`src/rtl/ifu_pkg.sv`:
```
// ---------------------------------------------------------------------------
// ifu_pkg
// Shared definitions for the instruction fetch unit: opcode constants,
// instruction field bit positions, the fetch FSM state encoding and the
// default reset fetch address.
// Ports: none (package).
// ---------------------------------------------------------------------------
package ifu_pkg;

    localparam logic [31:0] IFU_RESET_PC = 32'h0000_0000;
    localparam int          INSTR_WIDTH  = 32;

    localparam logic [5:0]  OP_RTYPE     = 6'b000000;

    localparam int OPCODE_MSB = 31;
    localparam int OPCODE_LSB = 26;
    localparam int RS_MSB     = 25;
    localparam int RS_LSB     = 21;
    localparam int RT_MSB     = 20;
    localparam int RT_LSB     = 16;
    localparam int RD_MSB     = 15;
    localparam int RD_LSB     = 11;
    localparam int SHAMT_MSB  = 10;
    localparam int SHAMT_LSB  = 6;
    localparam int FUNCT_MSB  = 5;
    localparam int FUNCT_LSB  = 0;

    typedef enum logic [1:0] {
        S_BOOT     = 2'd0,
        S_RUN      = 2'd1,
        S_REDIRECT = 2'd2
    } ifu_state_e;

endpackage

```
`src/rtl/ifu_skid_buf.sv`:
```
// ---------------------------------------------------------------------------
// ifu_skid_buf
// One-entry holding buffer for an instruction word and its PC. Catches a
// memory response that arrives while the output register is stalled.
// Priority: flush > push > pop. A push in the same cycle as a pop replaces
// the entry (the old one moves to the output register elsewhere).
//
// Ports:
//   clk         clock, rising edge
//   rst_n       synchronous active-low reset
//   flush       drop the entry
//   push        load push_instr/push_pc, mark valid
//   pop         entry consumed, mark empty
//   push_instr  instruction word to store
//   push_pc     PC of that word
//   valid       entry present
//   instr, pc   stored entry
// ---------------------------------------------------------------------------
module ifu_skid_buf
    import ifu_pkg::*;
#(
    parameter int PC_WIDTH = 32
) (
    input  logic                   clk,
    input  logic                   rst_n,
    input  logic                   flush,
    input  logic                   push,
    input  logic                   pop,
    input  logic [INSTR_WIDTH-1:0] push_instr,
    input  logic [PC_WIDTH-1:0]    push_pc,
    output logic                   valid,
    output logic [INSTR_WIDTH-1:0] instr,
    output logic [PC_WIDTH-1:0]    pc
);

    always_ff @(posedge clk) begin
        if (!rst_n) begin
            valid <= 1'b0;
            instr <= '0;
            pc    <= '0;
        end else if (flush) begin
            valid <= 1'b0;
        end else if (push) begin
            valid <= 1'b1;
            instr <= push_instr;
            pc    <= push_pc;
        end else if (pop) begin
            valid <= 1'b0;
        end
    end

endmodule

```
`src/rtl/instr_fetch_unit.sv`:
```
// ---------------------------------------------------------------------------
// instr_fetch_unit
// Fetch stage: holds the fetch PC, issues reads to a synchronous instruction
// memory (read data valid the cycle after the request), and presents each
// instruction with decoded fields through a valid/ready handshake backed by
// a one-entry skid buffer. Branch redirects flush everything in flight.
//
// Optional feature: define IFU_ALIGN_CHECK_EN to add the sticky misalign_err
// output, raised by a redirect whose target has nonzero low bits.
//
// Ports:
//   clk, rst_n                 clock; synchronous active-low reset
//   imem_req, imem_addr        read strobe and word-aligned byte address
//   imem_rdata                 read data, one cycle after imem_req
//   branch_taken/target        one-cycle redirect from execute
//   out_valid, out_ready       output handshake (fire = both high)
//   instr, pc_out              instruction word and its address
//   OPCODE, rs, rt, rd,
//   shamt, funct               slices of instr
//   misalign_err               sticky misaligned-target flag (optional)
//
// state      | meaning
// -----------+-----------------------------------------------------------
// S_BOOT     | first cycle after reset, nothing issued, redirects ignored
// S_RUN      | normal fetching, one request per cycle when there is room
// S_REDIRECT | bubble after a redirect, fetch PC already at the target
// ---------------------------------------------------------------------------
module instr_fetch_unit
    import ifu_pkg::*;
#(
    parameter int                  PC_WIDTH = 32,
    parameter logic [PC_WIDTH-1:0] RESET_PC = PC_WIDTH'(IFU_RESET_PC)
) (
    input  logic                   clk,
    input  logic                   rst_n,
    output logic                   imem_req,
    output logic [PC_WIDTH-1:0]    imem_addr,
    input  logic [INSTR_WIDTH-1:0] imem_rdata,
    input  logic                   branch_taken,
    input  logic [PC_WIDTH-1:0]    branch_target,
    output logic                   out_valid,
    input  logic                   out_ready,
    output logic [INSTR_WIDTH-1:0] instr,
    output logic [PC_WIDTH-1:0]    pc_out,
    output logic [5:0]             OPCODE,
    output logic [4:0]             rs,
    output logic [4:0]             rt,
    output logic [4:0]             rd,
    output logic [4:0]             shamt,
    output logic [5:0]             funct
`ifdef IFU_ALIGN_CHECK_EN
    ,
    output logic                   misalign_err
`endif
);

    ifu_state_e             state;
    logic [PC_WIDTH-1:0]    fpc;
    logic [PC_WIDTH-1:0]    req_pc;
    logic                   pend;
    logic                   drop;

    logic                   skid_valid;
    logic [INSTR_WIDTH-1:0] skid_instr;
    logic [PC_WIDTH-1:0]    skid_pc;
    logic                   skid_push;
    logic                   skid_pop;

    logic                   redirect;
    logic                   fire;
    logic                   resp;
    logic [1:0]             occ;
    logic [1:0]             occ_after;
    logic                   issue;
    logic                   out_load;
    logic                   out_from_skid;
    logic [INSTR_WIDTH-1:0] load_instr;
    logic [PC_WIDTH-1:0]    load_pc;

    // Nothing is in flight during BOOT, so a redirect there has no effect.
    assign redirect = branch_taken && (state != S_BOOT);
    assign fire     = out_valid && out_ready;
    assign resp     = pend && !drop;

    // occ never exceeds 2, and fire implies out_valid, so occ - fire cannot wrap.
    assign occ       = 2'(out_valid) + 2'(skid_valid) + 2'(pend);
    assign occ_after = occ - 2'(fire);
    assign issue     = (state == S_RUN) && !branch_taken && (occ_after < 2'd2);

    assign imem_req  = issue;
    assign imem_addr = fpc;

    // Routing of the skid entry and of this cycle's memory response.
    always_comb begin
        out_load      = 1'b0;
        out_from_skid = 1'b0;
        skid_push     = 1'b0;
        skid_pop      = 1'b0;
        if (!redirect) begin
            if (skid_valid) begin
                // Older entry goes out first; a response arriving now
                // takes its place in the skid.
                if (fire) begin
                    out_load      = 1'b1;
                    out_from_skid = 1'b1;
                    skid_pop      = 1'b1;
                    skid_push     = resp;
                end
            end else if (resp) begin
                if (!out_valid || fire) begin
                    out_load = 1'b1;
                end else begin
                    skid_push = 1'b1;
                end
            end
        end
    end

    assign load_instr = out_from_skid ? skid_instr : imem_rdata;
    assign load_pc    = out_from_skid ? skid_pc    : req_pc;

    ifu_skid_buf #(
        .PC_WIDTH (PC_WIDTH)
    ) u_skid (
        .clk        (clk),
        .rst_n      (rst_n),
        .flush      (redirect),
        .push       (skid_push),
        .pop        (skid_pop),
        .push_instr (imem_rdata),
        .push_pc    (req_pc),
        .valid      (skid_valid),
        .instr      (skid_instr),
        .pc         (skid_pc)
    );

    always_ff @(posedge clk) begin
        if (!rst_n) begin
            state     <= S_BOOT;
            fpc       <= RESET_PC;
            req_pc    <= RESET_PC;
            pend      <= 1'b0;
            drop      <= 1'b0;
            out_valid <= 1'b0;
            instr     <= '0;
            pc_out    <= '0;
        end else begin
            unique case (state)
                S_BOOT:     state <= S_RUN;
                S_RUN:      if (branch_taken) state <= S_REDIRECT;
                S_REDIRECT: state <= S_RUN;
                default:    state <= S_BOOT;
            endcase

            if (redirect) begin
                fpc       <= branch_target & ~PC_WIDTH'(3);
                out_valid <= 1'b0;
                pend      <= 1'b0;
                // With one-cycle read latency the outstanding response lands
                // in this very cycle and is discarded here by the redirect,
                // so nothing stale is left to drop afterwards.
                drop      <= 1'b0;
            end else begin
                pend <= issue;
                if (pend && drop) begin
                    drop <= 1'b0;
                end
                if (issue) begin
                    fpc    <= fpc + PC_WIDTH'(4);
                    req_pc <= fpc;
                end
                if (out_load) begin
                    out_valid <= 1'b1;
                    instr     <= load_instr;
                    pc_out    <= load_pc;
                end else if (fire) begin
                    out_valid <= 1'b0;
                end
            end
        end
    end

`ifdef IFU_ALIGN_CHECK_EN
    always_ff @(posedge clk) begin
        if (!rst_n) begin
            misalign_err <= 1'b0;
        end else if (redirect && (branch_target[1:0] != 2'b00)) begin
            misalign_err <= 1'b1;
        end
    end
`endif

    assign OPCODE = instr[OPCODE_MSB:OPCODE_LSB];
    assign rs     = instr[RS_MSB:RS_LSB];
    assign rt     = instr[RT_MSB:RT_LSB];
    assign rd     = instr[RD_MSB:RD_LSB];
    assign shamt  = instr[SHAMT_MSB:SHAMT_LSB];
    assign funct  = instr[FUNCT_MSB:FUNCT_LSB];

endmodule
```
`config.mk`:
```
export PLATFORM = asap7
export DESIGN_NAME = instr_fetch_unit
export DESIGN_NICKNAME = d
export VERILOG_FILES = /design/src/rtl/ifu_pkg.sv /design/src/rtl/ifu_skid_buf.sv /design/src/rtl/instr_fetch_unit.sv
export SDC_FILE = /design/constraint.sdc
export NUM_CORES = 1
export LEC_CHECK = 0
export ABC_AREA = 1
export BUFFER_PORTS_ARGS = -buffer_cell BUFx2_ASAP7_75t_R
export CAP_MARGIN = 10
export CORE_ASPECT_RATIO = 0.7
export CORE_MARGIN = 1.2
export CORE_UTILIZATION = 58
export CORNER = TC
export DETAILED_ROUTE_END_ITERATION = 10
export PLACE_DENSITY = 0.93
export SLEW_MARGIN = 20
export SYNTH_ARGS = -nofsm -noshare
export SYNTH_HDL_FRONTEND = slang
export SYNTH_SLANG_ARGS = --single-unit
```
`constraint.sdc`:
```
# times in ps, capacitances in fF
create_clock -name clk -period 300 [get_ports clk]
set_clock_uncertainty 5 [all_clocks]
set_input_delay 15 -clock clk [delete_from_list [all_inputs] [get_ports clk]]
set_output_delay 15 -clock clk [all_outputs]
set_load 1 [all_outputs]
```
After elaboration in Yosys (flattened, before gate mapping)
Cells that the tools add are included.
{"block": "classes", "n_addsub": 4, "mul": 0, "n_div": 0, "n_lt_le_gt_ge": 1, "eq_ne": 3, "n_shift": 0, "mux": 22, "bitwise_logic": 2, "n_reduce_logical": 17}
{"operator": "two-way mux 32 bit", "n": 4}
{"operator": "adder 32 x 3 -> 32 bit (second input constant)", "n": 1}
{"operator": "two-way mux 1 bit", "n": 16}
{"operator": "nonzero test 2 bit", "n": 4}
{"operator": "AND reduction 2 bit", "n": 3}
{"operator": "logical AND 1 bit", "n": 4}
{"operator": "one-hot mux 2 bit (2 select lines)", "n": 1}
{"operator": "OR reduction 2 bit", "n": 2}
{"operator": "adder 1 x 1 -> 2 bit", "n": 1}
{"operator": "adder 2 x 1 -> 2 bit", "n": 1}
{"operator": "equality test 2 x 1 -> 1 bit (second input constant)", "n": 1}
{"operator": "equality test 2 bit (second input constant)", "n": 1}
{"operator": "logical NOT 1 bit", "n": 2}
{"operator": "logical NOT 2 bit", "n": 1}
{"operator": "< comparator 2 bit (second input constant)", "n": 1}
{"operator": "two-way mux 2 bit", "n": 1}
{"operator": "inequality test 2 bit (second input constant)", "n": 1}
{"operator": "NOT 1 bit", "n": 2}
{"operator": "subtractor 2 x 1 -> 2 bit", "n": 1}
{"operator": "logical OR 1 bit", "n": 1}
{"block": "totals", "reg_bits": 197, "latchBits": 0, "ram_bits": 0, "rom_bits": 0, "inputBits": 68, "n_memories": 0}

Depth between registers and ports, before layout
Gate-level depths: netlist of the first run.
{"block": "logic_depth", "depth_word": 7, "depth_mapped": 9}

Cells and area by module
A second synthesis of the first run with hierarchy kept.
{"block": "hier_totals", "cells_unflattened": 1298, "hier_area_um2": 158.689}
{"module": "instr_fetch_unit", "n_inst": 1, "cells_per_inst": 936, "area_each_um2": 107.265, "seq_area_each_um2": 37.325}
{"module": "ifu_skid_buf", "n_inst": 1, "cells_per_inst": 362, "area_each_um2": 51.424, "seq_area_each_um2": 18.954}

Least setup slack after synthesis of the first run
Ideal clock, no wire load.
{"block": "synth_path", "kind": "register to register", "from": "reg pend", "to": "reg fpc[18] (netlist: imem_addr[18])", "setup_time_ps": 21.5, "arrival_ps": 241.2, "path_slack_ps": 32.3, "stages_incl_launch_ff": 9, "path_buffers": 1, "cell_sequence": "DFFHQNx1 -> NAND2x1 -> OAI21x1 -> NAND2x2 -> NAND2x2 -> INVx2 -> BUFx6f -> AOI21x1 -> AOI21x1"}
{"block": "synth_via", "elab_chain_cells": 5}
{"element": "start: declaration", "line_no": "instr_fetch_unit.sv:60", "rtl": "logic pend;"}
{"element": "start signal: assignment", "line_no": "instr_fetch_unit.sv:164", "rtl": "pend <= issue;"}
{"element": "adder 2 x 1 -> 2 bit", "line_no": "instr_fetch_unit.sv:86", "rtl": "assign occ = 2'(out_valid) + 2'(skid_valid) + 2'(pend);"}
{"element": "subtractor 2 x 1 -> 2 bit", "line_no": "instr_fetch_unit.sv:87", "rtl": "assign occ_after = occ - 2'(fire);"}
{"element": "< comparator 2 bit", "line_no": "instr_fetch_unit.sv:88", "rtl": "assign issue = (state == S_RUN) && !branch_taken && (occ_after < 2'd2);"}
{"element": "logical AND 1 bit", "line_no": "instr_fetch_unit.sv:88"}
{"element": "nonzero test 2 bit (no line)"}
{"element": "end signal: assignment", "line_no": "instr_fetch_unit.sv:156", "rtl": "fpc <= branch_target & ~PC_WIDTH'(3);"}
{"element": "end signal: assignment", "line_no": "instr_fetch_unit.sv:169", "rtl": "fpc <= fpc + PC_WIDTH'(4);"}
{"element": "end: declaration", "line_no": "instr_fetch_unit.sv:58", "rtl": "logic [PC_WIDTH-1:0] fpc;"}
No other way between the ends.
A chain may end at the register's enable or synchronous reset.

Final worst setup path of the first run
{"block": "layout_path", "from": "reg out_valid", "to": "reg instr[7]"}
{"block": "layout_via", "elab_chain_cells": 7, "word_cells_on_any_way": 12}
{"element": "start: declaration", "line_no": "instr_fetch_unit.sv:41", "rtl": "output logic out_valid,"}
{"element": "start signal: assignment", "line_no": "instr_fetch_unit.sv:144", "rtl": "out_valid <= 1'b0;"}
{"element": "start signal: assignment", "line_no": "instr_fetch_unit.sv:157", "rtl": "out_valid <= 1'b0;"}
{"element": "start signal: assignment", "line_no": "instr_fetch_unit.sv:173", "rtl": "out_valid <= 1'b1;"}
{"element": "logical NOT 1 bit / logical AND 1 bit (equally long branches)", "line_no": "instr_fetch_unit.sv:110, instr_fetch_unit.sv:82"}
{"element": "logical OR 1 bit", "line_no": "instr_fetch_unit.sv:110", "rtl": "if (!out_valid || fire) begin"}
{"element": "two-way mux 1 bit", "line_no": "instr_fetch_unit.sv:110"}
{"element": "two-way mux 1 bit", "line_no": "instr_fetch_unit.sv:109", "rtl": "end else if (resp) begin"}
{"element": "two-way mux 1 bit", "line_no": "instr_fetch_unit.sv:100", "rtl": "if (skid_valid) begin"}
{"element": "two-way mux 1 bit", "line_no": "instr_fetch_unit.sv:99", "rtl": "if (!redirect) begin"}
{"element": "AND reduction 2 bit (no line)"}
{"element": "end signal: assignment", "line_no": "instr_fetch_unit.sv:174", "rtl": "instr <= load_instr;"}
{"element": "end: declaration", "line_no": "instr_fetch_unit.sv:43", "rtl": "output logic [INSTR_WIDTH-1:0] instr,"}
Parallel ways exist; a longest one is shown, timed or not.

==> results.yml, run 1 <==
worst_setup_path:
  reg2regPathDepth: 8
  end_kind: "flip-flop"
  cp.required_ps: 373
  crit_type: "reg -> reg"
  r2r-end: "instr[7]$_SDFFE_PN0P_"
  start_kind: "flip-flop"
  crit_end: "instr[7]$_SDFFE_PN0P_"
  cp_max_fo: 64
  worstPathArrival_ps: 373
  worstReg2RegStart: "out_valid$_SDFFE_PP0P_"
  rrSetupSlack_ps: -0.3
  crit_path_start: "out_valid$_SDFFE_PP0P_"
route:
  drc: 0
  wl_m2_mm: 1.206
  wl_m4_um: 455
  vias: 12170
  firstDrtPassIters: 4
  drt-initial-drc-count: 275
  via_per_inst: 6.816
  drtAntennaViolNets: 0
  wl_mm: 3.628
  wl_m3_mm: 1.851
  wire_per_inst_um: 2.031
sta:
  relSlewSlack: 0.6445
  min_period_over_period: 1.001
  fmax_mhz: 3330
  finalCriticalPeriod_ps: 300.3
  setup_violations: 1
  worst_pin_slew_ps: 113.8
  final_max_slew_viol_count: 0
  rsz0062_at_grt: "true"
  hold_ws_ps: 6.890
  layout_setup_ws_ps: -0.2860
  hold_viol: 0
die:
  rows: 50
  core_um2: 263.9
  fp.dieArea_um2: 354.4
  start_util: 0.5906
  die_h_um: 16.12
  ios: 198
  die_w_um: 21.99
hold_path:
  hp-class: "in -> reg"
synthesis:
  ys_async_sr_fraction: 0
  synth.top_cells.by_count: "DFFHQNx1 (189), NOR2x1 (179), OAI21x1 (171)"
  synth_area_per_cell_um2: 0.1215
  synth_cell_types: 27
  ys_ff_latch: 189
  synth.most_common_cell: "DFFHQNx1"
  yosys.area.top_type_share: 0.3536
  synth_cells: 1283
  syn-cell-area_um2: 155.9
  seq_area_frac_synth: 0.3536
  synth_area_leaders: "DFFHQNx1 (35%), OAI21x1 (13%), NOR2x1 (10%)"
  yosysTopAreaCell: "DFFHQNx1"
  synth_ff_type: "DFFHQNx1"
  yosys_warnings: 1
clock_tree:
  cts_root_buf: "BUFx4"
  cts_tree: "done"
  clkTransAtPathRegs_ps: 17
  numCtsBuffers: 17
  clock_latency_ps: 87
  h-tree-depth: 4
  cts.sinks: 189
  cts.path.max_buffers: 2
global_route:
  grt_start_max_net_pins: 65
  grt_pass1_wl_mm: 5.784
  grt_overflow_total: 0
  grt_use_total: 0.1244
  first_global_vias: 11450
placed_design:
  dp_slack_ps: 24.64
  dp.cells: 1505
  place_congestion: 0.5687
  io_buffers: 191
  dp_hpwl_mm: 2.306
cells_and_area:
  post_route_cells_drive_above_1_share: 0.4472
  nets: 1742
  antenna_cells: 0
  post-route-util: 0.7294
  layoutNonFillerInstCount: 1786
  area_growth_pct: 23.50
pwr:
  p_leak_nw: 184.9
  ir_drop_mv: 4.099
  power_per_cell_area_nw_per_um2: 8805
status:
  status: "complete, but fails checks"
  violations: "setup timing"
flow_run:
  drv_cap: 0
power by group:
group,leakage [nW],total [mW],internal (mW),switching (mW)
Clock,7.74,0.622,0.338,0.284
Sequential,41.6,0.792,0.776,0.0160
Combinational,136,0.281,0.136,0.145
Total,185,1.69,1.25,0.445
cells in the final DEF (no fill, tap or decap):
| cell type | count |
|---|---|
| AO21x2 | 1 |
| BUFx6f | 12 |
| BUFx2 | 436 |
| NAND2x2 | 8 |
| AND3x2 | 1 |
| AOI22x1 | 4 |
| INVx3 | 8 |
| BUFx24 | 4 |
| OA21x2 | 63 |
| XOR2x2 | 6 |
| OR3x1 | 3 |
| BUFx10 | 18 |
| INVx2 | 2 |
| INVx6 | 2 |
| DFFHQNx1 | 189 |
| AO21x1 | 2 |
| AND2x2 | 152 |
| NAND3x1 | 8 |
| INVx5 | 1 |
| NAND3x2 | 1 |
| BUFx4 | 2 |
| INVx1 | 141 |
| NOR2x2 | 3 |
| AND4x1 | 1 |
| BUFx3 | 28 |
| AOI211x1 | 13 |
| OAI21x1 | 171 |
| AND3x1 | 3 |
| NAND2x1 | 126 |
| INVx4 | 1 |
| AOI21x1 | 89 |
| TIELOx1 | 4 |
| BUFx4f | 4 |
| NOR2x1 | 178 |
| BUFx12f | 1 |
repair_timing:
action / CTS / global route
gates resized for setup: 2 / 17
hold buffers: 243 / 0
setup buffers: 5 / 2
setup endpoints to repair: 1 / 37
pin swaps: 1 / 2
hold endpoints to repair: 104 / 0
how the worst min path moves through the flow:
stage | start | to | slack [ps] | cells after the start
final | branch_target[13] | imem_addr[13]$_SDFFE_PN0P_ | 7 | 6
after global placement | branch_taken | state[1]$_SDFFE_PN0P_ | 33 | 2
after global routing | branch_target[13] | imem_addr[13]$_SDFFE_PN0P_ | 2 | 6
after floorplan | branch_taken | state[1]$_SDFFE_PN0P_ | 14 | 1
after detailed placement | branch_taken | state[1]$_SDFFE_PN0P_ | 34 | 2
after CTS | branch_target[13] | imem_addr[13]$_SDFFE_PN0P_ | 1 | 6
through the flow:
stage | total power [mW] | TNS [ps] | area, µm²
floorplan | 0.9897 | 0 | 156.0
global placement | 1.035 | 0 | 168.0
detailed placement | 1.038 | 0 | 168.0
CTS | 1.688 | 0 | 191.6
global route | 1.727 | -26.36 | 192.5
finish | 1.695 | -0.2860 | 192.5
routing by layer:
metal  global-route usage  vias to the layer above  part of all wire
M1                      -                     4754                 -
M2                 0.2771                     6379              0.33
M3                 0.2615                      896              0.51
M4                0.03544                      143              0.13
M5                0.02776                        2             0.031
M6                      0                        0                 0
M7                      0                        -                 0
critical path: stages, from the launching register on:
cell and delay (ps):
DFFHQNx1 62, BUFx3 26, INVx2 8, AND3x1 31
NAND2x1 25, BUFx24 40, AND2x2 41, OAI21x1 15
AOI21x1 12
layout make-up:
class / instances / area, µm²
multi-input cells: 833 / 84.65
tie cells: 4 / 0.1750
clock buffers: 25 / 4.811
repair buffers: 480 / 37.53
well taps: 100 / 2.916
inverters: 149 / 6.736
flip-flops and latches: 189 / 55.11
clock inverters: 6 / 0.5540
fillers: 1026 / 71.41
kinds of logic after synthesis:
family          synth area share
other cells            0.0002806
xor+xnor                0.006174
buf+inv                   0.1050
simple gates              0.2790
compound gates            0.2559
flops                     0.3536
flip-flops by register name (all words and copies together) (netlist names):
register      count
pc_out           30
u_skid.pc        30
instr            32
u_skid.instr     32
imem_addr        30
state             2
req_pc           30
pend              1
out_valid         1
u_skid.valid      1
No activity file was read; power rests on OpenSTA's default activity.
==> inputs of run 2 (changes only) <==
--- a/config.mk
+++ b/config.mk
@@ -13,7 +13,9 @@
 export CORE_UTILIZATION = 58
 export CORNER = TC
 export DETAILED_ROUTE_END_ITERATION = 10
+export GPL_TIMING_DRIVEN = 0
 export PLACE_DENSITY = 0.93
+export RECOVER_POWER = 50
 export SLEW_MARGIN = 20
 export SYNTH_ARGS = -nofsm -noshare
 export SYNTH_HDL_FRONTEND = slang
==> constraint.sdc (replaced) <==
# times in ps, capacitances in fF
create_clock -name clk -period 330 [get_ports clk]
set_clock_uncertainty 5 [all_clocks]
set_input_delay 16.5 -clock clk [delete_from_list [all_inputs] [get_ports clk]]
set_output_delay 16.5 -clock clk [all_outputs]
set_load 1 [all_outputs]
==> results.yml, run 2 (synthesis results as in run 1) <==
die:
  fp.dieArea_um2: 354.4
  core_um2: 263.9
  rows: 50
  die_h_um: 16.12
  ios: 198
  start_util: 0.5906
  die_w_um: 21.99
placed_design:
  place_congestion: 0.5634
  io_buffers: 191
  dp_slack_ps: 25.84
  dp_hpwl_mm: 2.687
  dp.cells: 1577
  placed_cell_area_um2: 172.8
route:
  via_per_inst: 6.743
  drc: 0
  wl_mm: 3.762
  wire_per_inst_um: 2.019
  drtAntennaViolNets: 0
  drt-initial-drc-count: 143
  firstDrtPassIters: 4
  vias: 12560
cells_and_area:
  layout_common_cells: "BUFx2 (513), DFFHQNx1 (189), NOR2x1 (179), OAI21x1 (171), AND2x2 (152)"
  post-route-util: 0.7511
  final_common_cell: "BUFx2"
  final_area_um2: 198.2
  area_growth_pct: 27.17
  layoutNonFillerInstCount: 1863
  reg_top3: "instr: 32 flops, u_skid.instr: 32 flops"
  post_route_cells_drive_above_1_share: 0.4668
  antenna_cells: 0
  nets: 1818
sta:
  setup_violations: 0
  final_max_slew_viol_count: 0
  finalCriticalPeriod_ps: 327.0
  rsz0062_at_grt: "true"
  layout_setup_ws_ps: 3.043
  relSlewSlack: 0.7492
  min_period_over_period: 0.9908
  hold_viol: 0
  fmax_mhz: 3059
  worst_pin_slew_ps: 80.27
worst_setup_path:
  end_kind: "flip-flop"
  start_kind: "flip-flop"
  cp.required_ps: 401
  cp_max_fo: 10
  worstPathArrival_ps: 398
  crit_type: "reg -> reg"
clock_tree:
  clock_latency_ps: 88
  clkTransAtPathRegs_ps: 21
  cts.path.max_buffers: 2
  cts.sinks: 189
  cts_tree: "done"
  cts_root_buf: "BUFx4"
  h-tree-depth: 4
  numCtsBuffers: 17
global_route:
  first_global_vias: 11850
  grt_start_max_net_pins: 18
  grt_pass1_wl_mm: 5.906
  grt_use_total: 0.1285
  grt_overflow_total: 0
pwr:
  p_leak_nw: 192.7
  ir_drop_mv: 4.600
  power_per_cell_area_nw_per_um2: 7962
flow_run:
  drv_cap: 0
hold_path:
  hp-class: "in -> reg"
status:
  status: "complete, no violations"
run 2: changes by cell type in the layout (fill, tap and decap cells not counted), sizes merged:
cell	before	now
CKINVDC	0	4
BUF	505	578
run 2: cell type report:
cell class	count	area, µm²
tie	4	0.1750
timing repair inverter	1	0.05832
multi-input combinational	833	84.35
inverter	149	6.678
timing repair buffer	445	32.57
tap	100	2.916
fill	1146	65.70
clock buffer	23	4.841
buffer	110	9.652
sequential	189	55.11
clock inverter	9	1.852
run 2: what timing repair did:
action	in CTS	in global routing
hold buffers	242	3
resized for setup	2	1
cloned	0	1
endpoints found under the hold margin	97	3
pin swaps	1	2
setup buffers	1	8
endpoints found under the setup margin	1	25
run 2: worst max-delay path: stages (launching register included):
cell and delay, ps:
DFFHQNx1 67, INVx1 23, AND3x1 30, AO21x1 31, NAND2x2 23, BUFx4f 32
BUFx4f 33, OAI21x1 14, BUFx2 22, NOR2x1 10, BUFx2 18
run 2: final timing paths:
path                                                start                             to  slack (ps)  cells after the start
worst max-delay path            u_skid.valid$_SDFFE_PP0P_  u_skid.instr[16]$_SDFFE_PN0P_           3                     10
worst min-delay path                    branch_target[23]     imem_addr[23]$_SDFFE_PN0P_           3                      6
worst max register to register  u_skid.valid$_SDFFE_PP0P_  u_skid.instr[16]$_SDFFE_PN0P_           3                     10
worst min register to register    req_pc[13]$_SDFFE_PN0P_        req_pc[13]$_SDFFE_PN0P_          55                      1
run 2: per-stage QoR:
step	TNS [ps]	hold slack (ps)	power, mW
6_report	0	3.484	1.578
5_1_grt	-16.41	0.6017	1.606
4_1_cts	0	0.4049	1.571
3_5_place_dp	0	34.57	0.9520
3_3_place_gp	0	34.70	0.9491
2_1_floorplan	0	15.07	0.8998
run 2: report_power, final:
part	switching (mW)	internal [mW]
logic	0.132	0.124
clock network	0.278	0.325
registers	0.0149	0.705
total	0.425	1.15
run 2: layer usage:
metal | vias to the layer above | global-route usage | wire [µm]
M1 | 4906 | - | -
M2 | 6605 | 0.2942 | 1374
M3 | 887 | 0.2536 | 1755
M4 | 165 | 0.04209 | 479
M5 | 0 | 0.03651 | 152
M6 | 0 | 0 | 0
M7 | - | 0 | 0
==> inputs of run 3 (changes only) <==
==> constraint.sdc (replaced) <==
# times in ps, capacitances in fF
create_clock -name clk -period 330 [get_ports clk]
set_clock_uncertainty 5 [all_clocks]
set_input_delay 33 -clock clk [delete_from_list [all_inputs] [get_ports clk]]
set_output_delay 33 -clock clk [all_outputs]
set_load 1 [all_outputs]
==> results.yml, run 3 (synthesis results as in run 1) <==
status:
  status: "complete, no violations"
sta:
  worst_pin_slew_ps: 125.1
  min_period_over_period: 0.9653
  tns_ps: 0
  final_max_slew_viol_count: 0
  finalCriticalPeriod_ps: 318.5
  relSlewSlack: 0.6092
  fmax_mhz: 3139
  hold_viol: 0
  rsz0062_at_grt: "false"
  setup_violations: 0
  layout_setup_ws_ps: 11.47
global_route:
  grt_start_max_net_pins: 18
  grt_use_total: 0.1269
  grt_overflow_total: 0
  first_global_vias: 11570
  grt_pass1_wl_mm: 5.817
cells_and_area:
  post-route-util: 0.7323
  antenna_cells: 0
  multi_input_area_um2: 84.16
  fill_cells: 1221
  reg_top3: "instr: 32 flops, u_skid.instr: 32 flops"
  layout_common_cells: "BUFx2 (460), DFFHQNx1 (189), NOR2x1 (179), OAI21x1 (171), AND2x2 (152)"
  seqCellArea_um2: 55.11
  nets: 1755
  final_area_um2: 193.2
  area_growth_pct: 23.98
  post_route_cells_drive_above_1_share: 0.4459
  final_common_cell: "BUFx2"
die:
  die_w_um: 21.99
  start_util: 0.5906
  rows: 50
  core_um2: 263.9
  ios: 198
  fp.dieArea_um2: 354.4
  die_h_um: 16.12
route:
  vias: 12230
  wire_per_inst_um: 2.058
  drc: 0
  highest_layer: "M5"
  firstDrtPassIters: 4
  drt-initial-drc-count: 173
  wl_m4_um: 457
  drtAntennaViolNets: 0
  wl_mm: 3.704
  via_per_inst: 6.792
  wl_m3_mm: 1.751
  wl_m2_mm: 1.359
worst_setup_path:
  cp.required_ps: 404
  cp_max_fo: 10
  cp_cell_sequence: "NAND2x1 > OAI21x1 > BUFx2 > NAND3x1 > INVx3 > NAND3x1 > OAI21x1"
  critical-path-max-stage-delay_ps: 68
  crit_type: "reg -> reg"
  end_kind: "flip-flop"
  critPathBufInv: 2
  start_kind: "flip-flop"
  worstPathArrival_ps: 393
  critPathTopFamily: "simple AND/OR/NAND/NOR gates"
  slowest_stage: "DFFHQNx1"
placed_design:
  placed_cell_area_um2: 172.8
  dp_slack_ps: 25.84
  place_congestion: 0.5634
  dp_hpwl_mm: 2.687
  io_buffers: 191
pwr:
  ir_drop_mv: 4.359
  p_leak_nw: 183.8
  power_per_cell_area_nw_per_um2: 8132
  power.total_mw: 1.572
clock_tree:
  h-tree-depth: 4
  cts.sinks: 189
  cts_root_buf: "BUFx4"
  cts.path.max_buffers: 2
  numCtsBuffers: 17
  cts_tree: "done"
  clock_latency_ps: 88
  clkTransAtPathRegs_ps: 18
hold_path:
  hp-class: "in -> reg"
flow_run:
  drv_cap: 0
[run 3: report_power, final]
part / switching (mW) / internal [mW]
Sequential: 0.0148 / 0.705
Clock: 0.279 / 0.325
Combinational: 0.129 / 0.119
[run 3: area by class of cell]
| class | instances | share of cell area |
|---|---|---|
| inverters | 149 | 0.03456 |
| clock inverters | 9 | 0.009582 |
| flip-flops and latches | 189 | 0.2852 |
| tie cells | 4 | 0.0009054 |
| repair buffers | 383 | 0.1446 |
| plain buffers | 110 | 0.04949 |
| well taps | 100 | 0.01509 |
| clock buffers | 23 | 0.02505 |
| multi-input cells | 833 | 0.4355 |
[run 3: path summary, 6_finish.rpt]
path / startpoint / to / slack [ps] / cells past startpoint
setup / recovery: pend$_SDFF_PP0_ / imem_addr[11]$_SDFFE_PN0P_ / 11 / 7
hold / removal: imem_rdata[8] / instr[8]$_SDFFE_PN0P_ / 3 / 5
setup reg to reg: pend$_SDFF_PP0_ / imem_addr[11]$_SDFFE_PN0P_ / 11 / 7
hold reg to reg: req_pc[13]$_SDFFE_PN0P_ / req_pc[13]$_SDFFE_PN0P_ / 55 / 1
[run 3: worst register-to-register path: cells and delay by family (launching register included)]
family	cells	stage delay (ps)
flip-flops	1	68
buffers and inverters	2	83
AO/OA/AOI/OAI	2	35
AND/OR/NAND/NOR	3	121
[run 3: stage by stage]
stage	instances	hold WS, ps
2_1_floorplan	1286	31.57
3_3_place_gp	1577	51.20
3_5_place_dp	1577	51.07
4_1_cts	1797	0.07506
5_1_grt	1800	0.05983
6_report	1800	2.777
[run 3: what timing repair did]
item,in CTS,in global routing
resized for setup,2,0
setup buffers,2,2
hold buffers,187,1
endpoints found under the setup margin,1,5
hold endpoints to repair,96,1
pin swaps,1,1
[run 3: per-layer routing]
| layer | up-vias | global-route usage |
|---|---|---|
| M1 | 4781 | - |
| M2 | 6455 | 0.2951 |
| M3 | 833 | 0.2508 |
| M4 | 156 | 0.03925 |
| M5 | 0 | 0.03265 |
| M6 | 0 | 0 |
| M7 | - | 0 |
